This run uses the IHP SG13G2 PDK with a modified .lib file. The gates' delay, capacitance and power values were changed, so the results differ from those of the original IHP SG13G2. The other PDK files (.lef, .gds, wire RC) are unchanged.

<file path="src/rtl/vga_scanout.sv">
// VGA 640x480@60 timing generator and 2x2-upscaling reader for a 320x240 RGB444 frame buffer.
// Define SCAN_DBUF_EN to add a bank bit on fb_addr and a frame-boundary swap handshake.
module vga_scanout #(
  parameter int H_VIS  = 640,
  parameter int H_FP   = 16,
  parameter int H_SYNC = 96,
  parameter int H_BP   = 48,
  parameter int V_VIS  = 480,
  parameter int V_FP   = 10,
  parameter int V_SYNC = 2,
  parameter int V_BP   = 33,
  parameter int IMG_W  = 320,
  parameter int IMG_H  = 240,
  parameter int ADDR_W = 17
) (
  input  logic              clk,
  input  logic              rst_n,
`ifdef SCAN_DBUF_EN
  output logic [ADDR_W:0]   fb_addr,
  input  logic              swap_req,
  output logic              swap_ack,
`else
  output logic [ADDR_W-1:0] fb_addr,
`endif
  output logic              fb_rd,
  input  logic [11:0]       fb_data,
  output logic [3:0]        vga_r,
  output logic [3:0]        vga_g,
  output logic [3:0]        vga_b,
  output logic              vga_hs,
  output logic              vga_vs,
  output logic              vga_de,
  output logic              frame_start
);

  localparam int H_TOT = H_VIS + H_FP + H_SYNC + H_BP;
  localparam int V_TOT = V_VIS + V_FP + V_SYNC + V_BP;
  localparam int HW    = $clog2(H_TOT);
  localparam int VW    = $clog2(V_TOT);
  localparam int CW    = $clog2(IMG_W);
  localparam int RW    = $clog2(IMG_H);

  localparam logic [HW-1:0] H_LAST  = HW'(H_TOT - 1);
  localparam logic [HW-1:0] H_VIS_C = HW'(H_VIS);
  localparam logic [HW-1:0] HS_BEG  = HW'(H_VIS + H_FP);
  localparam logic [HW-1:0] HS_END  = HW'(H_VIS + H_FP + H_SYNC);
  localparam logic [VW-1:0] V_LAST  = VW'(V_TOT - 1);
  localparam logic [VW-1:0] V_VIS_C = VW'(V_VIS);
  localparam logic [VW-1:0] VS_BEG  = VW'(V_VIS + V_FP);
  localparam logic [VW-1:0] VS_END  = VW'(V_VIS + V_FP + V_SYNC);

  logic [HW-1:0] h_cnt;
  logic [VW-1:0] v_cnt;
  logic          h_last;
  logic          v_last;
  logic          visible;
  logic          hs_act;
  logic          vs_act;
  logic          first_pix;

  logic vld_p1, hs_p1, vs_p1, fs_p1;
  logic vld_p2, hs_p2, vs_p2, fs_p2;

  // Row-major address; the 320-wide case reduces to two shifts and an add.
  function automatic logic [ADDR_W-1:0] pix_addr(input logic [RW-1:0] row,
                                                 input logic [CW-1:0] col);
    logic [ADDR_W-1:0] r;
    logic [ADDR_W-1:0] c;
    r = ADDR_W'(row);
    c = ADDR_W'(col);
    if (IMG_W == 320) pix_addr = (r << 8) + (r << 6) + c;
    else              pix_addr = (r * ADDR_W'(IMG_W)) + c;
  endfunction

  assign h_last    = (h_cnt == H_LAST);
  assign v_last    = (v_cnt == V_LAST);
  assign visible   = (h_cnt < H_VIS_C) && (v_cnt < V_VIS_C);
  assign hs_act    = (h_cnt >= HS_BEG) && (h_cnt < HS_END);
  assign vs_act    = (v_cnt >= VS_BEG) && (v_cnt < VS_END);
  assign first_pix = (h_cnt == '0) && (v_cnt == '0);

  always_ff @(posedge clk) begin
    if (!rst_n) begin
      h_cnt <= '0;
      v_cnt <= '0;
    end else if (h_last) begin
      h_cnt <= '0;
      v_cnt <= v_last ? '0 : v_cnt + 1'b1;
    end else begin
      h_cnt <= h_cnt + 1'b1;
    end
  end

`ifdef SCAN_DBUF_EN
  logic bank;
  logic frame_last;

  assign frame_last = h_last && v_last;

  // The bank flips on the last clock of a frame so the next frame reads one bank throughout.
  always_ff @(posedge clk) begin
    if (!rst_n) begin
      bank     <= 1'b0;
      swap_ack <= 1'b0;
    end else begin
      swap_ack <= frame_last && swap_req;
      if (frame_last && swap_req) bank <= ~bank;
    end
  end
`endif

  // Stage 1: frame-buffer request, address held through blanking
  always_ff @(posedge clk) begin
    if (!rst_n) begin
      fb_addr <= '0;
      vld_p1  <= 1'b0;
      hs_p1   <= 1'b0;
      vs_p1   <= 1'b0;
      fs_p1   <= 1'b0;
    end else begin
      vld_p1 <= visible;
      hs_p1  <= hs_act;
      vs_p1  <= vs_act;
      fs_p1  <= first_pix;
      if (visible) begin
`ifdef SCAN_DBUF_EN
        fb_addr <= {bank, pix_addr(v_cnt[RW:1], h_cnt[CW:1])};
`else
        fb_addr <= pix_addr(v_cnt[RW:1], h_cnt[CW:1]);
`endif
      end
    end
  end

  assign fb_rd = vld_p1;

  // Stage 2: RAM read in flight
  always_ff @(posedge clk) begin
    if (!rst_n) begin
      vld_p2 <= 1'b0;
      hs_p2  <= 1'b0;
      vs_p2  <= 1'b0;
      fs_p2  <= 1'b0;
    end else begin
      vld_p2 <= vld_p1;
      hs_p2  <= hs_p1;
      vs_p2  <= vs_p1;
      fs_p2  <= fs_p1;
    end
  end

  // Stage 3: output registers, colour forced black outside the visible area
  always_ff @(posedge clk) begin
    if (!rst_n) begin
      vga_r       <= 4'h0;
      vga_g       <= 4'h0;
      vga_b       <= 4'h0;
      vga_de      <= 1'b0;
      vga_hs      <= 1'b1;
      vga_vs      <= 1'b1;
      frame_start <= 1'b0;
    end else begin
      vga_r       <= vld_p2 ? fb_data[11:8] : 4'h0;
      vga_g       <= vld_p2 ? fb_data[7:4]  : 4'h0;
      vga_b       <= vld_p2 ? fb_data[3:0]  : 4'h0;
      vga_de      <= vld_p2;
      vga_hs      <= ~hs_p2;
      vga_vs      <= ~vs_p2;
      frame_start <= fs_p2;
    end
  end

endmodule

</file>
<file path="config.mk">
export PLATFORM = ihp-sg13g2
export DESIGN_NAME = vga_scanout
export DESIGN_NICKNAME = d
export VERILOG_FILES = /design/src/rtl/vga_scanout.sv
export SDC_FILE = /design/constraint.sdc
export NUM_CORES = 1
export LEC_CHECK = 0
export ABC_AREA = 1
export BUFFER_PORTS_ARGS = -buffer_cell sg13g2_buf_4
export CORE_ASPECT_RATIO = 0.9
export CORE_UTILIZATION = 40
export CTS_CLUSTER_SIZE = 4
export DETAILED_ROUTE_END_ITERATION = 10
export LIB_FILES = /design/modified/sg13g2_stdcell_typ_1p20V_25C.lib
export SLEW_MARGIN = 30
export SYNTH_ARGS = -nofsm -noshare
export SYNTH_HDL_FRONTEND = slang
export SYNTH_SLANG_ARGS = --single-unit
</file>
<file path="constraint.sdc">
create_clock -name clk -period 3 [get_ports clk]
set_input_delay 0.45 -clock clk [delete_from_list [all_inputs] [get_ports clk]]
set_output_delay 0.45 -clock clk [all_outputs]
set_load 0.02 [all_outputs]
</file>
<file path="ihp-sg13g2_excerpts/config.mk">
# Some lines of ihp-sg13g2/config.mk
# A value set with ?= is a default, which the design's own settings replace.
export DONT_USE_CELLS += \
sg13g2_lgcp_1 \
sg13g2_sighold \
sg13g2_slgcp_1 \
sg13g2_dfrbp_2
export IO_PLACER_V ?= Metal2
export IO_PLACER_H ?= Metal3
export MIN_ROUTING_LAYER    ?= Metal2
export MAX_ROUTING_LAYER    ?= Metal5
</file>
<file path="ihp-sg13g2_excerpts/tech.lef">
# Some lines of ihp-sg13g2/lef/sg13g2_tech.lef
LAYER Metal1
  TYPE ROUTING ;
  DIRECTION HORIZONTAL ;
  PITCH 0.42 ;
  WIDTH 0.16 ;
END Metal1
LAYER Metal2
  TYPE ROUTING ;
  DIRECTION VERTICAL ;
  PITCH 0.48 ;
  WIDTH 0.20 ;
END Metal2
LAYER Metal3
  TYPE ROUTING ;
  DIRECTION HORIZONTAL ;
  PITCH 0.42 ;
  WIDTH 0.20 ;
END Metal3
LAYER Metal4
  TYPE ROUTING ;
  DIRECTION VERTICAL ;
  PITCH 0.48 ;
  WIDTH 0.20 ;
END Metal4
LAYER Metal5
  TYPE ROUTING ;
  DIRECTION HORIZONTAL ;
  PITCH 0.42 ;
  WIDTH 0.20 ;
END Metal5
# Some lines of ihp-sg13g2/lef/sg13g2_stdcell.lef
SITE CoreSite
  CLASS CORE ;
  SIZE 0.48 BY 3.78 ;
END CoreSite
</file>
<file path="ihp-sg13g2_excerpts/setRC.tcl">
# Some lines of ihp-sg13g2/setRC.tcl
# Resistance in kohm and capacitance in pF, per um of wire. Final timing uses extracted values instead.
set_layer_rc -layer Metal2 -resistance 2.53519E-03 -capacitance 1.69121E-04
set_layer_rc -layer Metal3 -resistance 1.54329E-03 -capacitance 1.82832E-04
set_layer_rc -layer Metal4 -resistance 6.31424E-04 -capacitance 1.66454E-04
set_layer_rc -layer Metal5 -resistance 6.84051E-04 -capacitance 8.57431E-05
set_wire_rc -signal -resistance 2.07259E-03 -capacitance 1.73072E-04
set_wire_rc -clock -resistance 2.48603E-03 -capacitance 1.44812E-04
</file>
<file path="ihp-sg13g2_excerpts/modified/cells.lib">
/* modified .lib: these are not the original PDK's values */
/* Excerpt of the modified library that the flow read. Cells: for some kinds of gate, the type with
   the most instances after synthesis of run 1. It also covers part of the worst setup path after
   synthesis of run 1. Delay tables are given for some arcs of that path, cut to the rows and
   columns near its slews and loads. Of an arc's conditions, only those that set its delay on the
   path are kept. Further tables are examples, with their first few index points only. Other cells,
   attributes and tables are omitted. */
/* /design/modified/sg13g2_stdcell_typ_1p20V_25C.lib (modified) */
library (sg13g2_stdcell_typ_1p20V_25C) {
  delay_model : table_lookup;
  capacitive_load_unit (1,pf);
  leakage_power_unit : "1pW";
  time_unit : "1ns";
  voltage_unit : "1V";
  input_threshold_pct_fall : 50;
  input_threshold_pct_rise : 50;
  nom_voltage : 1.2;
  output_threshold_pct_fall : 50;
  output_threshold_pct_rise : 50;
  slew_lower_threshold_pct_fall : 20;
  slew_lower_threshold_pct_rise : 20;
  slew_upper_threshold_pct_fall : 80;
  slew_upper_threshold_pct_rise : 80;
  power_lut_template (POWER_7x7ds1) {
    variable_1 : input_transition_time;
    variable_2 : total_output_net_capacitance;
  }
  lu_table_template (TIMING_DELAY_7x7ds1) {
    variable_1 : input_net_transition;
    variable_2 : total_output_net_capacitance;
  }
  power_lut_template (passive_POWER_7x1ds1) {
    variable_1 : input_transition_time;
  }
  cell (sg13g2_a21oi_1) {
    area : 9.072;
    cell_leakage_power : 146.531;
    pin (Y) {
      direction : "output";
      function : "!((A1*A2)+B1)";
      max_capacitance : 0.3;
      timing () {
        related_pin : "A1";
        timing_sense : negative_unate;
        timing_type : combinational;
        cell_rise (TIMING_DELAY_7x7ds1) {
          index_1 ("0.0186, 0.0966");
          index_2 ("0.001, 0.0234");
          values ( \
            "0.0600451, 0.22874", \
            "0.0929892, 0.270287" \
          );
        }
      }
    }
    pin (A1) {
      direction : "input";
      capacitance : 0.00367698;
    }
    pin (A2) {
      direction : "input";
      capacitance : 0.00372038;
    }
    pin (B1) {
      direction : "input";
      capacitance : 0.00351151;
    }
  }
  cell (sg13g2_and2_1) {
    area : 9.072;
    cell_leakage_power : 242.194;
    pin (X) {
      direction : "output";
      function : "(A*B)";
      max_capacitance : 0.3;
      timing () {
        related_pin : "A";
        timing_sense : positive_unate;
        timing_type : combinational;
        cell_rise (TIMING_DELAY_7x7ds1) {
          index_1 ("0.0186, 0.0966, 0.174");
          index_2 ("0.001, 0.0234");
          values ( \
            "0.0497231, 0.101311", \
            "0.0738654, 0.126184", \
            "0.0897082, 0.142646" \
          );
        }
      }
    }
    pin (A) {
      direction : "input";
      capacitance : 0.00292394;
    }
    pin (B) {
      direction : "input";
      capacitance : 0.00291654;
    }
  }
  cell (sg13g2_buf_1) {
    area : 7.2576;
    cell_leakage_power : 124.658;
    pin (X) {
      direction : "output";
      function : "A";
      max_capacitance : 0.3;
    }
    pin (A) {
      direction : "input";
      capacitance : 0.00221812;
    }
  }
  cell (sg13g2_buf_8) {
    area : 23.5872;
    pin (X) {
      direction : "output";
      function : "A";
      max_capacitance : 2.4;
      timing () {
        related_pin : "A";
        timing_sense : positive_unate;
        timing_type : combinational;
        cell_rise (TIMING_DELAY_7x7ds1) {
          index_1 ("0.0186, 0.0966, 0.174");
          index_2 ("0.001, 0.1872");
          values ( \
            "0.0692793, 0.159602", \
            "0.116161, 0.207942", \
            "0.146662, 0.240877" \
          );
        }
      }
    }
    pin (A) {
      direction : "input";
      capacitance : 0.00839446;
    }
  }
  cell (sg13g2_dfrbpq_1) {
    area : 48.9888;
    cell_leakage_power : 735.143;
    pin (Q) {
      direction : "output";
      function : "IQ";
      max_capacitance : 0.3;
      timing () {
        related_pin : "CLK";
        timing_sense : non_unate;
        timing_type : rising_edge;
        cell_rise (TIMING_DELAY_7x7ds1) {
          index_1 ("0.0186, 0.0966");
          index_2 ("0.001, 0.0234, 0.039");
          values ( \
            "0.159438, 0.225987, 0.270169", \
            "0.197761, 0.264896, 0.309197" \
          );
        }
      }
    }
    pin (CLK) {
      direction : "input";
      capacitance : 0.00290816;
      internal_power () {
        rise_power (passive_POWER_7x1ds1) {
          index_1 ("0.0186, 0.0966, 0.174");
          values ( \
            "0.0134771, 0.0130058, 0.013038" \
          );
        }
      }
    }
    pin (D) {
      direction : "input";
      capacitance : 0.0014906;
    }
    pin (RESET_B) {
      direction : "input";
      capacitance : 0.00534099;
    }
    ff (IQ,IQN) {
      clear : "RESET_B'";
      clocked_on : "CLK";
      next_state : "D";
    }
  }
  cell (sg13g2_inv_1) {
    area : 5.4432;
    cell_leakage_power : 78.124;
    pin (Y) {
      direction : "output";
      function : "!(A)";
      max_capacitance : 0.3;
      timing () {
        related_pin : "A";
        timing_sense : negative_unate;
        timing_type : combinational;
        cell_rise (TIMING_DELAY_7x7ds1) {
          index_1 ("0.0186, 0.0966, 0.174");
          index_2 ("0.001, 0.0234, 0.039");
          values ( \
            "0.0195365, 0.0806521, 0.12173", \
            "0.0378417, 0.12101, 0.163725", \
            "0.0469863, 0.152978, 0.200675" \
          );
        }
      }
    }
    pin (A) {
      direction : "input";
      capacitance : 0.00352696;
    }
  }
  cell (sg13g2_nand2_1) {
    area : 7.2576;
    cell_leakage_power : 90.9951;
    pin (Y) {
      direction : "output";
      function : "!(A*B)";
      max_capacitance : 0.3;
    }
    pin (A) {
      direction : "input";
      capacitance : 0.00323224;
    }
    pin (B) {
      direction : "input";
      capacitance : 0.00333549;
    }
  }
  cell (sg13g2_nand2_2) {
    area : 10.8864;
    pin (Y) {
      direction : "output";
      function : "!(A*B)";
      max_capacitance : 0.6;
      timing () {
        related_pin : "A";
        timing_sense : negative_unate;
        timing_type : combinational;
        cell_rise (TIMING_DELAY_7x7ds1) {
          index_1 ("0.0186, 0.0966");
          index_2 ("0.001, 0.0468, 0.078");
          values ( \
            "0.0190137, 0.0806246, 0.120961", \
            "0.0362439, 0.120297, 0.162034" \
          );
        }
      }
    }
    pin (A) {
      direction : "input";
      capacitance : 0.00626261;
    }
    pin (B) {
      direction : "input";
      capacitance : 0.00639871;
    }
  }
  cell (sg13g2_nor2_1) {
    area : 7.2576;
    cell_leakage_power : 106.142;
    pin (Y) {
      direction : "output";
      function : "!(A+B)";
      max_capacitance : 0.3;
      internal_power () {
        related_pin : "B";
        rise_power (POWER_7x7ds1) {
          index_1 ("0.0186, 0.0966");
          index_2 ("0.001, 0.0234, 0.039");
          values ( \
            "0.00221144, 0.00262507, 0.00262755", \
            "0.00212886, 0.0023743, 0.00240947" \
          );
        }
      }
    }
    pin (A) {
      direction : "input";
      capacitance : 0.00370963;
    }
    pin (B) {
      direction : "input";
      capacitance : 0.00356125;
    }
  }
  cell (sg13g2_nor2b_1) {
    area : 9.072;
    pin (Y) {
      direction : "output";
      function : "!(A+!B_N)";
      max_capacitance : 0.3;
      timing () {
        related_pin : "A";
        timing_sense : negative_unate;
        timing_type : combinational;
        cell_rise (TIMING_DELAY_7x7ds1) {
          index_1 ("0.0186, 0.0966, 0.174");
          index_2 ("0.001, 0.0234");
          values ( \
            "0.0300237, 0.142875", \
            "0.049516, 0.172856", \
            "0.0600239, 0.201282" \
          );
        }
      }
    }
    pin (A) {
      direction : "input";
      capacitance : 0.00356665;
    }
    pin (B_N) {
      direction : "input";
      capacitance : 0.00276443;
    }
  }
  cell (sg13g2_o21ai_1) {
    area : 9.072;
    cell_leakage_power : 263.411;
    pin (Y) {
      direction : "output";
      function : "!((A1+A2)*B1)";
      max_capacitance : 0.3;
      timing () {
        related_pin : "A2";
        timing_sense : negative_unate;
        timing_type : combinational;
        cell_rise (TIMING_DELAY_7x7ds1) {
          index_1 ("0.0186, 0.0966, 0.174");
          index_2 ("0.001, 0.0234");
          values ( \
            "0.0485416, 0.179582", \
            "0.0729548, 0.209153", \
            "0.0900899, 0.23804" \
          );
        }
      }
      internal_power () {
        related_pin : "B1";
        rise_power (POWER_7x7ds1) {
          index_1 ("0.0186, 0.0966, 0.174");
          index_2 ("0.001, 0.0234");
          values ( \
            "0.00153626, 0.00200214", \
            "0.00139714, 0.00178803", \
            "0.00153165, 0.00165681" \
          );
        }
      }
    }
    pin (A1) {
      direction : "input";
      capacitance : 0.00401214;
    }
    pin (A2) {
      direction : "input";
      capacitance : 0.00397531;
    }
    pin (B1) {
      direction : "input";
      capacitance : 0.00381946;
    }
  }
  cell (sg13g2_or3_1) {
    area : 12.7008;
    cell_leakage_power : 167.035;
    pin (X) {
      direction : "output";
      function : "(A+B+C)";
      max_capacitance : 0.3;
      timing () {
        related_pin : "A";
        timing_sense : positive_unate;
        timing_type : combinational;
        cell_rise (TIMING_DELAY_7x7ds1) {
          index_1 ("0.0186, 0.0966, 0.174");
          index_2 ("0.001, 0.0234");
          values ( \
            "0.0471262, 0.0965038", \
            "0.0769727, 0.126638", \
            "0.0972645, 0.147727" \
          );
        }
      }
    }
    pin (A) {
      direction : "input";
      capacitance : 0.00280177;
    }
    pin (B) {
      direction : "input";
      capacitance : 0.00272984;
    }
    pin (C) {
      direction : "input";
      capacitance : 0.00259533;
    }
  }
  cell (sg13g2_tiehi) {
    area : 7.2576;
    cell_leakage_power : 69.0987;
    pin (L_HI) {
      direction : "output";
      function : "1";
    }
  }
  cell (sg13g2_xnor2_1) {
    area : 14.5152;
    cell_leakage_power : 204.505;
    pin (Y) {
      direction : "output";
      function : "!(A^B)";
      max_capacitance : 0.3;
      timing () {
        related_pin : "A";
        timing_sense : positive_unate;
        timing_type : combinational;
        when : "B";
        cell_rise (TIMING_DELAY_7x7ds1) {
          index_1 ("0.0186, 0.0966, 0.174");
          index_2 ("0.001, 0.0234");
          values ( \
            "0.0576106, 0.111313", \
            "0.0820889, 0.13657", \
            "0.098833, 0.154191" \
          );
        }
      }
    }
    pin (A) {
      direction : "input";
      capacitance : 0.00590288;
    }
    pin (B) {
      direction : "input";
      capacitance : 0.00534273;
    }
  }
}
</file>
The following results are with the modified .lib, not the original.
== After elaboration in Yosys (flattened, before gate mapping) ==
Index checks and enable logic that the tools add are counted.
Storage, ports and cells
  memory bits (writable): 0
  bits in read-only memories: 0
  flip-flop bits (word level): 61
  bits in latches: 0
  memories: 0
  output and inout port bits: 34
  word-level logic and storage cells: 42
  bits of input ports: 14
Operators by class
  add/subtract/negate cells: 4
  eq/ne operators: 2
  reductions and logical operators: 8
  div/mod/pow operators: 0
  order comparisons: 6
  multiplexer cells: 1
  multipliers: 0
  shift operators: 0
  bitwise operators: 3
Operators with widths (count)
  10-bit by 1-bit adder with 10-bit output (second input constant): 2
  10-bit == test (second input constant): 2
  10-bit logical NOT: 2
  10-bit < comparator (second input constant): 2
  10-bit by 9-bit < comparator with 1-bit output (second input constant): 2
  16-bit by 14-bit adder with 17-bit output: 1
  17-bit by 9-bit adder with 17-bit output: 1
  10-bit greater-or-equal comparator (second input constant): 1
  10-bit by 9-bit greater-or-equal comparator with 1-bit output (second input constant): 1
  10-bit 2-to-1 mux: 1
  1-bit logical AND: 4
  1-bit NOT: 3
  2-bit AND reduction: 1
  2-bit OR reduction: 1

== Longest topological paths before layout ==
Gate-level depths: netlist of run 1.
  depth in word-level cells: 2
  gate-level depth with buffers: 14
  mapped depth without buffers: 14

== Worst setup path before layout of run 1 ==
No wires, ideal clock.
  path type: register -> register
  start: register v_cnt[1]
  end: register fb_addr[15]
  path buffers: 1
  required time: 2.879 ns
  stages on the path, launching flop included: 15
  path slack: 1.733 ns
  clock period less this slack: 1.267 ns
  arrival: 1.146 ns
  library setup time: 0.121 ns
  cell sequence: dfrbpq_1 -> buf_8 -> xnor2_1 -> xnor2_1 -> nand2_2 -> o21ai_1 -> nand3_1 -> nand2_2 -> nand2_2 -> nand2_2 -> nand2_1 -> nand2_1 -> nor2b_1 -> nor2b_1 -> nor2b_1
On the way
  longest elaborated chain between the ends: 2
  elaborated cells on any way between the ends: 4
  classes of those cells: add/sub (2); order compare (1); reduce/logical (1)
RTL lines
  start: declaration: line 53  | logic [VW-1:0] v_cnt;
  start signal: assignment: line 88  | v_cnt <= v_last ? '0 : v_cnt + 1'b1;
  16-bit by 14-bit adder with 17-bit output or 10-bit by 9-bit < comparator with 1-bit output (tied branches): line 71, 77
  17-bit by 9-bit adder with 17-bit output or 1-bit logical AND (tied branches): line 71, 77
  end signal: assignment: line 129  | fb_addr <= pix_addr(v_cnt[RW:1], h_cnt[CW:1]);
  end: declaration: line 23  | output logic [ADDR_W-1:0] fb_addr,
Parallel ways exist; a longest one is shown, timed or not.
A chain may end at the register's enable or synchronous reset.

== Final worst setup path of run 1 ==
  start: register v_cnt[8]
  end: register fb_addr[3]
On the way
  longest elaborated chain between the ends: 2
RTL lines
  10-bit by 9-bit < comparator with 1-bit output: line 77  | assign visible = (h_cnt < H_VIS_C) && (v_cnt < V_VIS_C);
  1-bit logical AND: line 77
No other way between the ends.

== The excerpt's cells in the synthesized netlist of run 1 ==
Instances and area
  dfrbpq_1: count 61, area of all instances 2988.3 sq um
  nor2_1: count 44, area of all instances 319.3 sq um
  inv_1: count 35, area of all instances 190.5 sq um
  nand2_1: count 24, area of all instances 174.2 sq um
  o21ai_1: count 23, area of all instances 208.7 sq um
  nor2b_1: count 20, area of all instances 181.4 sq um
  a21oi_1: count 18, area of all instances 163.3 sq um
  xnor2_1: count 13, area of all instances 188.7 sq um
  nand2_2: count 9, area of all instances 98.0 sq um
  and2_1: count 7, area of all instances 63.5 sq um
  buf_1: count 4, area of all instances 29.0 sq um
  buf_8: count 2, area of all instances 47.2 sq um
  or3_1: count 1, area of all instances 12.7 sq um
  tiehi: count 1, area of all instances 7.3 sq um
  other types (15): count 61, area of all instances 616.9 sq um
  all cells: count 323, area of all instances 5288.9 sq um

== Slew, load and delay along the worst setup path after synthesis of run 1 ==
No wires, ideal clock.
Start of the path
  path type: register -> register
  clock arrival at the launching flip-flop: 0.0000 ns
Arcs
  dfrbpq_1: timing arc CLK to Q, edge in and out rise to rise, input transition 0.0000 ns, output load 0.0085 pF, arc delay 0.1726 ns, arrival at the output 0.1726 ns
  buf_8: timing arc A to X, edge in and out rise to rise, input transition 0.0470 ns, output load 0.0461 pF, arc delay 0.1084 ns, arrival at the output 0.2810 ns
  xnor2_1: timing arc A to Y, edge in and out rise to rise, input transition 0.0463 ns, output load 0.0054 pF, arc delay 0.0768 ns, arrival at the output 0.3578 ns
  xnor2_1: timing arc B to Y, edge in and out rise to rise, input transition 0.0669 ns, output load 0.0152 pF, arc delay 0.1204 ns, arrival at the output 0.4782 ns
  nand2_2: timing arc A to Y, edge in and out rise to fall, input transition 0.1246 ns, output load 0.0096 pF, arc delay 0.0720 ns, arrival at the output 0.5502 ns
  o21ai_1: timing arc A2 to Y, edge in and out fall to rise, input transition 0.0543 ns, output load 0.0123 pF, arc delay 0.1268 ns, arrival at the output 0.6770 ns
  nand3_1: timing arc A to Y, edge in and out rise to fall, input transition 0.1312 ns, output load 0.0062 pF, arc delay 0.1048 ns, arrival at the output 0.7818 ns
  nand2_2: timing arc A to Y, edge in and out fall to rise, input transition 0.0857 ns, output load 0.0171 pF, arc delay 0.0624 ns, arrival at the output 0.8441 ns
  nand2_2: timing arc A to Y, edge in and out rise to fall, input transition 0.0522 ns, output load 0.0062 pF, arc delay 0.0457 ns, arrival at the output 0.8898 ns
  nand2_2: timing arc A to Y, edge in and out fall to rise, input transition 0.0351 ns, output load 0.0119 pF, arc delay 0.0385 ns, arrival at the output 0.9283 ns
  nand2_1: timing arc A to Y, edge in and out rise to fall, input transition 0.0507 ns, output load 0.0032 pF, arc delay 0.0460 ns, arrival at the output 0.9743 ns
  nand2_1: timing arc A to Y, edge in and out fall to rise, input transition 0.0384 ns, output load 0.0028 pF, arc delay 0.0313 ns, arrival at the output 1.0056 ns
  nor2b_1: timing arc B_N to Y, edge in and out rise to rise, input transition 0.0261 ns, output load 0.0037 pF, arc delay 0.0771 ns, arrival at the output 1.0826 ns
  nor2b_1: timing arc A to Y, edge in and out rise to fall, input transition 0.0444 ns, output load 0.0035 pF, arc delay 0.0302 ns, arrival at the output 1.1128 ns
  nor2b_1: timing arc A to Y, edge in and out fall to rise, input transition 0.0218 ns, output load 0.0015 pF, arc delay 0.0332 ns, arrival at the output 1.1461 ns
At the end point
  arrival: 1.1461 ns
  required time: 2.8792 ns
  path slack: 1.7331 ns

The following results are with the modified .lib, not the original.
==> summary.md, run 1 <==
| Metric | Value |
|---|---|
| Status | `finished, violations left` |
| Failing checks | `fanout limit` |
| Dominant cell type by area after synthesis | `dfrbpq_1` |
| Wire length on Metal2 | `4797 microns` |
| Clock Tree Buf Depth | `2` |
| Post-CTS setup buffer count | `0` |
| Worst reg2reg path depth | `11` |
| Worst path cell trace | `inv_1 -> nor3_1 -> inv_1 -> nor2_1 -> inv_1 -> nand2_2 -> inv_1 -> buf_1 -> buf_1 -> o21ai_1 -> a21oi_1` |
| Setup_tns | `0 ns` |
| Worst min-delay path class | `in -> reg` |
| Power consumption | `2004 uW` |
| GR Overflow Total | `0` |
| Hold depth | `2` |
| Top cells by area, synth | `dfrbpq_1 (57%), nor2_1 (6.0%), nor3_1 (4.6%), o21ai_1 (3.9%), inv_1 (3.6%)` |
| Worst hold start | `fb_data[7]` |
| DRT antenna net count | `0` |
| Cell mode on critical path | `inv_1` |
| Slowest-stage cell, CP | `dfrbpq_1` |
| Worst-case clock skew | `0.004637 ns` |
| RSZ-0062 raised after global routing | `false` |
| CP max FO | `8` |
| Setup Viol. Count Final | `0` |
| Final Util | `0.5306` |
| Metal4 WL post-DR | `144 microns` |
| Leakage | `0.4937 uW` |
| Final Hold Viols | `0` |
| FMAX | `553.0 MHz` |
| Tap Cells | `0` |
| Max-fanout violation count | `1` |
| Std-Cell Rows | `28` |
| Largest net degree at the start of global routing | `17` |
| Die extent in x | `156.2 microns` |
| First-pass GRT wire length | `14750 microns` |
| Synth Flop Type | `dfrbpq_1` |
| Vias in the first global route | `2420` |
| Peak supply drop | `0.003616 V` |
| Cts repair resizes | `0` |
| Crit end category | `flip-flop` |
| R2r endpoint | `fb_addr[3]$_SDFFE_PN0P_` |
| Critical Path RT | `3.29 ns` |
| Synth top area share | `0.5650` |
| Crit path max-delay family | `buffers and inverters` |
| Routed wl Metal3 | `3898 microns` |
| Core area | `0.01275 sq mm` |
| H-tree depth | `4` |
| Hold endpoint | `vga_g[3]$_SDFF_PN0_` |
| Die Y | `144.1 microns` |
| Worst-path clk slew | `0.04 ns` |
| Avg Vias per Cell | `5.084` |
| Gpl congestion | `0.4500` |
| Nets | `464` |
| Share of layout cells above drive strength 1 | `0.1840` |
| Max-Cap Viols | `0` |
| Crit path time final | `1.808 ns` |
| Number of synthesized register bits | `61` |
| Mapped Area | `0.005289 sq mm` |
| Die area | `0.02251 sq mm` |
| Sink Count | `61` |
| Initial DRC Count | `156` |
| Top cells by count, synth | `dfrbpq_1 (61), nor2_1 (44), inv_1 (35)` |
| Worst-Skew Late Latency | `0.41 ns` |
| YS warnings | `1` |
| Slew at the pin closest to its max-slew limit | `0.2444 ns` |
| Final worst slack | `1.192 ns` |
| Startpoint Class | `flip-flop` |
| Sequential area share after synthesis | `0.5650` |
| Fin. max-slew vios | `0` |
| Ant. Diodes | `0` |
| TritonCTS clock tree | `built` |
| Crit path buf inv count | `6` |
| Initial antenna violation count | `0` |
| Max_slew headroom | `0.9025` |
| Drt total wl | `8841 microns` |
| Tcrit/Tclk final | `0.6028` |
| CP arrival | `2.09 ns` |
| Post-DP HPWL | `6953 microns` |
| Input/output buffers | `47` |
| CP Class | `reg -> reg` |
| Post-Place Setup Slack | `1.221 ns` |
| Reg-to-reg slack, setup | `1.19 ns` |
| P per Cell Area | `296.1 mW/mm^2` |
| Highest metal used | `Metal4` |
| Cells after Synth | `323` |
| Synthesis-to-finish area growth | `27.92%` |
| Hold_buf cts | `0` |
| Initial core utilization | `0.4148` |
| Post-Syn Area per Cell | `16.37 sq um` |
| RR Startpoint | `v_cnt[8]$_SDFFE_PN0P_` |
| Levels on crit path | `11` |
| Number of CTS-inserted buffers | `17` |
| Clock Tree Root | `buf_4` |
| IO Pins | `48` |
| Wirelength per Cell | `19.60 microns` |
| Synth cell types | `29` |
| Crit-path max cell delay | `0.31 ns` |
| Residual DRC | `0` |
| DR pass1 iterations | `4` |
| Vias | `2293` |
| Top-count cell post-synth | `dfrbpq_1` |
| Gr usage total | `0.05800` |
[state kept, by name (all words and copies together), names as in the netlist, 4 cells and up]
| name | cells |
|---|---|
| fb_addr | 17 |
| h_cnt | 10 |
| v_cnt | 10 |
| vga_b | 4 |
| vga_g | 4 |
| vga_r | 4 |
[where the power goes]
group          internal (uW)  switching [uW]
sequential              1350            3.40
combinational           21.2            30.5
clock                    367             231
[final cells by class]
class / instances / area (sq um)
multi-input combinational: 214 / 1960
clock inverter: 3 / 16.33
sequential: 61 / 2988
timing repair buffer: 58 / 762.0
tie: 61 / 442.7
fill: 742 / 5986
inverter: 37 / 205.0
clock buffer: 17 / 391.9
[worst max-delay path by stage]
stage | startpoint | end | slack [ns]
5_1_grt | v_cnt[8]$_SDFFE_PN0P_ | fb_addr[3]$_SDFFE_PN0P_ | 0.99
4_1_cts | v_cnt[8]$_SDFFE_PN0P_ | fb_addr[3]$_SDFFE_PN0P_ | 1.20
2_1_floorplan | v_cnt[1]$_SDFFE_PN0P_ | fb_addr[15]$_SDFFE_PN0P_ | 1.73
3_5_place_dp | v_cnt[8]$_SDFFE_PN0P_ | fb_addr[3]$_SDFFE_PN0P_ | 1.22
6_report | v_cnt[8]$_SDFFE_PN0P_ | fb_addr[3]$_SDFFE_PN0P_ | 1.19
3_3_place_gp | v_cnt[8]$_SDFFE_PN0P_ | fb_addr[1]$_SDFFE_PN0P_ | 1.31
[layer usage]
| layer | global-route usage | vias to the layer above |
|---|---|---|
| Metal3 | 0.09351 | 19 |
| Metal2 | 0.1430 | 990 |
| Metal5 | 0 | - |
| Metal1 | - | 1284 |
| Metal4 | 0 | 0 |
[cell usage in the layout (no fill, tap or decap), types with 2 or more instances in the layout]
cell / Yosys / final
dfrbpq_1: 61 / 61
nand3_1: 7 / 7
nor2b_1: 20 / 20
nand2_2: 9 / 9
inv_2: 2 / 2
xnor2_1: 13 / 13
nor4_1: 4 / 4
nand4_1: 4 / 4
nand2_1: 24 / 24
a21oi_1: 18 / 18
nor3_1: 27 / 27
buf_8: 2 / 16
and2_1: 7 / 7
nor2_2: 4 / 4
buf_1: 4 / 11
o21ai_1: 23 / 23
nor2_1: 44 / 44
tiehi: 1 / 61
buf_4: 3 / 48
xor2_1: 2 / 2
and2_2: 2 / 2
inv_1: 35 / 38
[stage by stage]
| stage | area, sq um | hold WS, ns | cells |
|---|---|---|---|
| detailed placement | 6358 | 0.2334 | 431 |
| floorplan | 5724 | 0.2291 | 383 |
| global placement | 6358 | 0.2327 | 431 |
| global route | 6766 | 0.1451 | 451 |
| CTS | 6766 | 0.1698 | 451 |
| finish | 6766 | 0.1905 | 451 |
[logic make-up after synthesis]
kind of cell / after synthesis / share of synthesized area
buffers and inverters: 47 / 0.06312
XOR/XNOR: 15 / 0.04117
flip-flops: 61 / 0.5650
AND/OR/NAND/NOR: 157 / 0.2569
other: 1 / 0.001372
AO/OA/AOI/OAI: 42 / 0.07238
Note: power is estimated with default switching activity, not from simulation.
==> run 2, diff against run 1 <==
--- a/config.mk
+++ b/config.mk
@@ -5,7 +5,7 @@
 export SDC_FILE = /design/constraint.sdc
 export NUM_CORES = 1
 export LEC_CHECK = 0
-export ABC_AREA = 1
+export ABC_AREA = 0
 export BUFFER_PORTS_ARGS = -buffer_cell sg13g2_buf_4
 export CORE_ASPECT_RATIO = 0.9
 export CORE_UTILIZATION = 40
==> constraint.sdc (replaced) <==
create_clock -name clk -period 1.75 [get_ports clk]
set_input_delay 0.2625 -clock clk [delete_from_list [all_inputs] [get_ports clk]]
set_output_delay 0.2625 -clock clk [all_outputs]
set_load 0.02 [all_outputs]
The following results are with the modified .lib, not the original.
==> run 2 against run 1 <==
  * Combinational power is 99% higher
  * Largest power group unchanged
  * Global-route usage rose by 0.51 points
  * Critical endpoint is now fb_addr[14]$_SDFFE_PN0P_
  * Die area increased by 16%
  * Flip-flop and latch count stayed put
  * The run still ends with fanout limit unresolved
  * Design area increased by 21%
==> summary.md, run 2 <==
| Metric | Value |
|---|---|
| Comb power frac | `0.030 (+0.004)` |
| Routed wl Metal3 | `5309 microns (+36%)` |
| Number of CTS-inserted buffers | `17 (unchanged)` |
| Initial DRC Count | `117 (-25%)` |
| Synthesis-to-finish area growth | `27.50%` |
| Die area | `0.02611 sq mm (+16%)` |
| Worst min-delay path class | `in -> reg` |
| Gpl congestion | `0.4429 (-1.6%)` |
| Seq pwr share | `0.671 (-0.005)` |
| Status | `finished, violations left` |
| Final Hold Viols | `0 (unchanged)` |
| Clock Tree Buf Depth | `2 (unchanged)` |
| Startpoint Class | `flip-flop` |
| YS warnings | `1 (unchanged)` |
| Metal4 WL post-DR | `232 microns (+61%)` |
| Worst reg2reg path depth | `7 (-4)` |
| Layout Cells excl Fill | `559 (+24%)` |
| Final Util | `0.5243 (-0.006311)` |
| Most frequent cells in the layout | `dfrbpq_1 (61), tiehi (61), and2_1 (50)` |
| Synth top area share | `0.4664 (-0.09857)` |
| Power consumption | `3469 uW (+73%)` |
| Drt total wl | `11630 microns (+32%)` |
| Dominant cell type by area after synthesis | `dfrbpq_1` |
| Post-CTS setup buffer count | `0 (unchanged)` |
| Tap Cells | `0 (unchanged)` |
| Initial antenna violation count | `0 (unchanged)` |
| Clk pwr share | `0.300 (about the same)` |
| Cell mode on critical path | `nand3_1` |
| Top cells by area, synth | `dfrbpq_1 (47%), and2_1 (7.1%), xnor2_1 (5.0%), o21ai_1 (4.4%), nand2_1 (4.1%)` |
| Number of synthesized register bits | `61 (unchanged)` |
| Metal2 Track Usage GR | `0.1587 (+0.01577)` |
| Sequential area share after synthesis | `0.4664 (-0.09857)` |
| Die extent in x | `168.4 microns (+7.8%)` |
| DR pass1 iterations | `4 (unchanged)` |
| Peak supply drop | `0.008684 V (+140%)` |
| IO Pins | `48 (unchanged)` |
| Sw Ratio | `0.1360 (+0.003731)` |
| P per Cell Area | `424.6 mW/mm^2 (+43%)` |
| Cells after Synth | `403 (+25%)` |
| Failing checks | `fanout limit` |
| Biggest registers after layout | `fb_addr x17, h_cnt x10, v_cnt x10` |
| Residual DRC | `0 (unchanged)` |
| Crit path max-delay family | `simple AND/OR/NAND/NOR gates` |
| Dpl cells | `527 (+22%)` |
| H-tree depth | `4 (unchanged)` |
| Worst-path clk slew | `0.05 ns (about the same)` |
| Max-Cap Viols | `0 (unchanged)` |
| Core area | `0.01558 sq mm (+22%)` |
| Nets | `572 (+23%)` |
| CP arrival | `1.91 ns (-0.18 ns)` |
| Max_slew headroom | `0.8303 (-0.07227)` |
| Tcrit/Tclk final | `0.9224 (+0.3197)` |
| Die Y | `155.1 microns (+7.6%)` |
| Avg Vias per Cell | `5.403 (+6.3%)` |
| RSZ-0062 raised after global routing | `false` |
| Reg-to-reg slack, setup | `0.14 ns (-1.06 ns)` |
| Metal4 Track Usage GR | `0 (unchanged)` |
| FMAX | `619.5 MHz (+12%)` |
| TritonCTS clock tree | `built` |
| Vias | `3020 (+32%)` |
| Setup Viol. Count Final | `0 (unchanged)` |
| CP Class | `reg -> reg` |
| Wire length on Metal2 | `6084 microns (+27%)` |
| Std-Cell Rows | `31 (+11%)` |
| Synth Flop Type | `dfrbpq_1` |
| Crit end category | `flip-flop` |
| Crit path buf inv count | `1 (-5)` |
| Initial core utilization | `0.4112 (-0.003567)` |
| Ant. Diodes | `0 (unchanged)` |
| Setup_tns | `0 ns (unchanged)` |
| Vias in the first global route | `3097 (+28%)` |
| Slew at the pin closest to its max-slew limit | `0.4256 ns (+0.1812 ns)` |
| Synth cell types | `36 (+24%)` |
| DRT antenna net count | `0 (unchanged)` |
| Largest register by flop count | `fb_addr` |
| Critical Path RT | `2.05 ns (-1.24 ns)` |
| Metal3 Use GR | `0.1003 (+0.006753)` |
| Sink Count | `61 (unchanged)` |
| Placed Area | `0.007564 sq mm (+19%)` |
| Post-DP HPWL | `8820 microns (+27%)` |
| Worst hold start | `rst_n` |
| Worst-case clock skew | `0.006337 ns (+0.001700 ns)` |
| Worst path cell trace | `buf_1 -> xor2_1 -> nand3_1 -> and2_1 -> a221oi_1 -> or4_1 -> nand3_1` |
| Fin. max-slew vios | `0 (unchanged)` |
| Wirelength per Cell | `20.80 microns (+6.1%)` |
| RR Startpoint | `v_cnt[3]$_SDFFE_PN0P_` |
| Gr usage total | `0.06306 (+0.005058)` |
| Psw | `471.7 uW (+78%)` |
| Top cells by count, synth | `dfrbpq_1 (61), and2_1 (50), nand2_1 (36)` |
| Hold endpoint | `fb_addr[11]$_SDFFE_PN0P_` |
| Hold depth | `3 (+1)` |
| First-pass GRT wire length | `18890 microns (+28%)` |
| Grt peak-use layer | `Metal2` |
| Slowest-stage cell, CP | `a221oi_1` |
| Share of layout cells above drive strength 1 | `0.1324 (-0.05166)` |
| Mapped Area | `0.006407 sq mm (+21%)` |
| Largest net degree at the start of global routing | `17 (unchanged)` |
| Crit-path max cell delay | `0.36 ns (+0.05 ns)` |
| Fin area | `0.008168 sq mm (+21%)` |
| Clock Tree Root | `buf_4` |
| R2r endpoint | `fb_addr[14]$_SDFFE_PN0P_` |
| Max reg flops | `17 (unchanged)` |
| GR Overflow Total | `0 (unchanged)` |
| Post-Syn Area per Cell | `15.90 sq um (-2.9%)` |
| Leakage | `0.6221 uW (+26%)` |
| Worst-Skew Late Latency | `0.42 ns (about the same)` |
| Cts repair resizes | `0 (unchanged)` |
| Crit path time final | `1.614 ns (-0.1941 ns)` |
| Top-count cell post-synth | `dfrbpq_1` |
| Int Pwr | `2996 uW (+72%)` |
| Input/output buffers | `47 (unchanged)` |
| CP max FO | `8 (unchanged)` |
| Max-fanout violation count | `1 (unchanged)` |
-- run 2: cell types whose count changed after synthesis, sizes merged, moves of 14 or more --
| cell | previous run | this run |
|---|---|---|
| nor2 | 48 | 33 |
| and2 | 9 | 50 |
| inv | 37 | 12 |
| nor2b | 20 | 5 |
| buf | 10 | 30 |
| nor3 | 28 | 14 |
-- run 2: through the flow --
stage	setup slack [ns]	hold slack, ns
after global placement	0.2466	0.2355
after global routing	0.002699	0.05066
after floorplan	0.4263	0.2291
after detailed placement	0.1499	0.2404
final	0.1357	0.05447
after CTS	0.1398	0.04833
-- run 2: worst max-delay path by stage --
stage | cells after the start | startpoint | slack [ns] | end
after global placement | 7 | v_cnt[4]$_SDFFE_PN0P_ | 0.25 | fb_addr[14]$_SDFFE_PN0P_
after detailed placement | 7 | v_cnt[3]$_SDFFE_PN0P_ | 0.15 | fb_addr[14]$_SDFFE_PN0P_
after floorplan | 7 | h_cnt[9]$_SDFF_PP0_ | 0.43 | fb_addr[14]$_SDFFE_PN0P_
final | 7 | v_cnt[3]$_SDFFE_PN0P_ | 0.14 | fb_addr[14]$_SDFFE_PN0P_
after CTS | 7 | v_cnt[3]$_SDFFE_PN0P_ | 0.14 | fb_addr[14]$_SDFFE_PN0P_
after global routing | 7 | v_cnt[3]$_SDFFE_PN0P_ | 0.003 | fb_addr[14]$_SDFFE_PN0P_
-- run 2: logic make-up (layout without fill, tap and decap cells) --
kind of cell	after synthesis	count (layout)	synth area share
AOI/OAI and AO/OA	68	68	0.1059
muxes	7	7	0.01982
buffers and inverters	42	138	0.06372
other	1	61	0.001133
DFF	61	61	0.4664
and+or+nand+nor	191	191	0.2682
xor gates and xnor gates	33	33	0.07477
-- run 2: layout make-up --
class	count	area, sq um
fill	890	7412
multi-input combinational	299	3003
sequential	61	2988
timing repair buffer	106	1256
tie	61	442.7
clock buffer	17	391.9
inverter	12	70.76
clock inverter	3	16.33
-- run 2: power by group through the flow --
| stage | combinational (uW) | sequential, uW | clock, uW |
|---|---|---|---|
| after floorplan | 40.7 | 2360 | 0 |
| after global placement | 85.5 | 2360 | 0 |
| after detailed placement | 85.5 | 2360 | 0 |
| after CTS | 102 | 2330 | 1070 |
| after global routing | 114 | 2330 | 1140 |
| final | 103 | 2330 | 1040 |
-- run 2: what timing repair did --
item                                   CTS  global route
setup endpoints to repair                0             1
hold buffers                            12             0
endpoints found under the hold margin   12             0
-- run 2: worst min-delay path, stage by stage --
cell and delay (ns):
buf_4 0.10, o21ai_1 0.04, a21oi_1 0.04
-- run 2: per-layer routing --
metal   vias up  share of wire
Metal4        0          0.020
Metal2     1326           0.52
Metal1     1653              -
Metal3       41           0.46
Metal5        -              0
==> run 3, diff against run 2 <==
--- a/config.mk
+++ b/config.mk
@@ -6,11 +6,13 @@
 export NUM_CORES = 1
 export LEC_CHECK = 0
 export ABC_AREA = 0
-export BUFFER_PORTS_ARGS = -buffer_cell sg13g2_buf_4
 export CORE_ASPECT_RATIO = 0.9
 export CORE_UTILIZATION = 40
+export CTS_BUF_LIST = sg13g2_buf_8
+export CTS_CLUSTER_DIAMETER = 30
 export CTS_CLUSTER_SIZE = 4
 export DETAILED_ROUTE_END_ITERATION = 10
+export DONT_BUFFER_PORTS = 1
 export LIB_FILES = /design/modified/sg13g2_stdcell_typ_1p20V_25C.lib
 export SLEW_MARGIN = 30
 export SYNTH_ARGS = -nofsm -noshare
The following results are with the modified .lib, not the original.
==> run 3 against run 2 <==
  * The run still ends with fanout limit unresolved
  * Clock skew up 0.00058 ns
  * Non-clock buffer count down 76
  * Flip-flop and latch count unchanged
  * Worst hold slack worse by 0.0079 ns
  * Clock power about the same
  * Register-to-register slack better by 0.03 ns
  * Cell count down 14%
  * Critical endpoint unchanged
==> summary.md, run 3 (same netlist as run 2, synthesis figures left out) <==
| Metric | Value |
|---|---|
| Status | `finished, violations left` |
| Failing checks | `fanout limit` |
| Worst-case clock skew | `0.006916 ns (+0.0005794 ns)` |
| Gr usage total | `0.05840 (-0.004663)` |
| Leakage | `0.6752 uW (+8.5%)` |
| Biggest registers after layout | `fb_addr x17, h_cnt x10, v_cnt x10` |
| Die Y | `155.1 microns (unchanged)` |
| Worst-path clk slew | `0.04 ns (about the same)` |
| Gpl congestion | `0.4546 (+2.6%)` |
| Launch point of the worst path | `v_cnt[3]$_SDFFE_PN0P_` |
| Die extent in x | `168.4 microns (unchanged)` |
| Drt total wl | `10620 microns (-8.7%)` |
| Worst min-delay path class | `in -> reg` |
| Setup Viol. Count Final | `0 (unchanged)` |
| Max_slew headroom | `0.8397 (+0.009486)` |
| Vias in the first global route | `2804 (-9.5%)` |
| Largest net degree at the start of global routing | `46 (+29)` |
| H-tree depth | `4 (unchanged)` |
| Reg-to-reg slack, setup | `0.17 ns (+0.03 ns)` |
| Max-Cap Viols | `0 (unchanged)` |
| Post-DP HPWL | `8071 microns (-8.5%)` |
| CP arrival | `1.73 ns (-0.18 ns)` |
| Crit end category | `flip-flop` |
| Most frequent cells in the layout | `dfrbpq_1 (61), tiehi (61), and2_1 (50)` |
| Cts repair resizes | `0 (unchanged)` |
| Fin. max-slew vios | `0 (unchanged)` |
| Crit-path max cell delay | `0.38 ns (+0.02 ns)` |
| Residual DRC | `0 (unchanged)` |
| IO Pins | `48 (unchanged)` |
| Max-fanout violation count | `1 (unchanged)` |
| R2r endpoint | `fb_addr[14]$_SDFFE_PN0P_` |
| Clock Tree Buf Depth | `2 (unchanged)` |
| Initial core utilization | `0.4112 (unchanged)` |
| Die area | `0.02611 sq mm (unchanged)` |
| Critical Path RT | `1.90 ns (-0.15 ns)` |
| RR Startpoint | `v_cnt[3]$_SDFFE_PN0P_` |
| Multi-input gate area | `0.003003 sq mm (unchanged)` |
| Worst path cell trace | `buf_2 -> buf_1 -> and3_1 -> o21ai_1 -> a221oi_1 -> or4_1 -> nand3_1` |
| Nets | `496 (-13%)` |
| P per Cell Area | `478.0 mW/mm^2 (+13%)` |
| Filler cells | `943 (+6.0%)` |
| Input/output buffers | `0 (-100%)` |
| Peak supply drop | `0.005826 V (-33%)` |
| Max reg flops | `17 (unchanged)` |
| Register area | `0.002988 sq mm (unchanged)` |
| Largest register by flop count | `fb_addr` |
| CP endpoint | `fb_addr[14]$_SDFFE_PN0P_` |
| DR pass1 iterations | `4 (unchanged)` |
| Tcrit/Tclk final | `0.9028 (-0.01959)` |
| CP max FO | `7 (-1)` |
| Share of layout cells above drive strength 1 | `0.06211 (-0.07027)` |
| Worst-Skew Late Latency | `0.28 ns (-0.14 ns)` |
| Avg Vias per Cell | `5.743 (+6.3%)` |
| GR Overflow Total | `0 (unchanged)` |
| Std-Cell Rows | `31 (unchanged)` |
| First-pass GRT wire length | `17440 microns (-7.7%)` |
| Slowest-stage cell, CP | `a221oi_1` |
| Worst hold slack | `0.04654 ns (-0.007931 ns)` |
| Number of CTS-inserted buffers | `17 (unchanged)` |
| Clock Tree Root | `buf_8` |
| Core area | `0.01558 sq mm (unchanged)` |
| Setup_tns | `0 ns (unchanged)` |
| Vias | `2774 (-8.1%)` |
| Initial antenna violation count | `0 (unchanged)` |
| Synthesis-to-finish area growth | `11.64%` |
| FMAX | `632.9 MHz (+2.2%)` |
| TritonCTS clock tree | `built` |
| Worst reg2reg path depth | `7 (unchanged)` |
| CP Class | `reg -> reg` |
| RSZ-0062 raised after global routing | `false` |
| Initial DRC Count | `103 (-12%)` |
| Hold_buf cts | `0 (-12)` |
| Slew at the pin closest to its max-slew limit | `0.4018 ns (-0.02379 ns)` |
| Post-CTS setup buffer count | `0 (unchanged)` |
| Sink Count | `61 (unchanged)` |
| Final Hold Viols | `0 (unchanged)` |
| Ant. Diodes | `0 (unchanged)` |
| Tap Cells | `0 (unchanged)` |
| DRT antenna net count | `0 (unchanged)` |
| Crit path time final | `1.580 ns (-0.03429 ns)` |
| Startpoint Class | `flip-flop` |
| Wirelength per Cell | `21.98 microns (+5.7%)` |
[run 3: cell types whose count changed in the layout (fill, tap and decap cells not counted)]
| cell | previous run | this run |
|---|---|---|
| buf_4 | 48 | 0 |
| buf_1 | 43 | 23 |
| dlygate4sd3_1 | 12 | 0 |
| buf_2 | 2 | 7 |
| buf_8 | 18 | 17 |
[run 3: power by group]
part	total, uW	switching, uW	internal, uW
clock	1040	402	639
combinational	39.2	27.3	11.8
sequential	2340	16.8	2320
total	3420	446	2970
[run 3: cell type report]
type | count | area share
clock buffers | 17 | 0.05606
inverters | 12 | 0.009893
multi-input cells | 299 | 0.4198
repair buffers | 30 | 0.03222
tie cells | 61 | 0.06190
flip-flops and latches | 61 | 0.4178
clock inverters | 3 | 0.002283
[run 3: worst min path at each step]
stage	endpoint	cells after the start	slack, ns	startpoint
final	vga_b[2]$_SDFF_PN0_	1	0.05	fb_data[2]
after global routing	vga_g[3]$_SDFF_PN0_	1	0.004	fb_data[7]
after CTS	vga_b[2]$_SDFF_PN0_	1	0.03	fb_data[2]
after detailed placement	vga_hs$_SDFF_PN1_	1	0.24	hs_p2$_SDFF_PN0_
after global placement	vga_hs$_SDFF_PN1_	1	0.23	hs_p2$_SDFF_PN0_
after floorplan	vga_hs$_SDFF_PN1_	1	0.23	hs_p2$_SDFF_PN0_
[run 3: per-stage QoR]
stage | worst slack (ns) | power, uW | util | cell area, sq um | instances
after global placement | 0.2536 | 2401 | 0.4323 | 6735 | 463
after floorplan | 0.4263 | 2401 | - | 6842 | 463
after detailed placement | 0.1890 | 2402 | 0.4323 | 6735 | 463
after CTS | 0.1796 | 3448 | 0.4591 | 7152 | 483
after global routing | 0.03561 | 3526 | 0.4591 | 7152 | 483
final | 0.1700 | 3419 | 0.4591 | 7152 | 483
[run 3: routing by layer]
layer	global-route usage	up-vias	wire [microns]
Metal5	0	-	0
Metal4	0.0003535	0	217
Metal3	0.09413	52	4992
Metal2	0.1450	1220	5408
Metal1	-	1502	-
[run 3: critical path: cells and delay by family, from the launching register on]
kind	cells	cell delay (ns)
simple gates	3	0.34
compound gates	2	0.45
buf+inv	2	0.40
flops	1	0.26
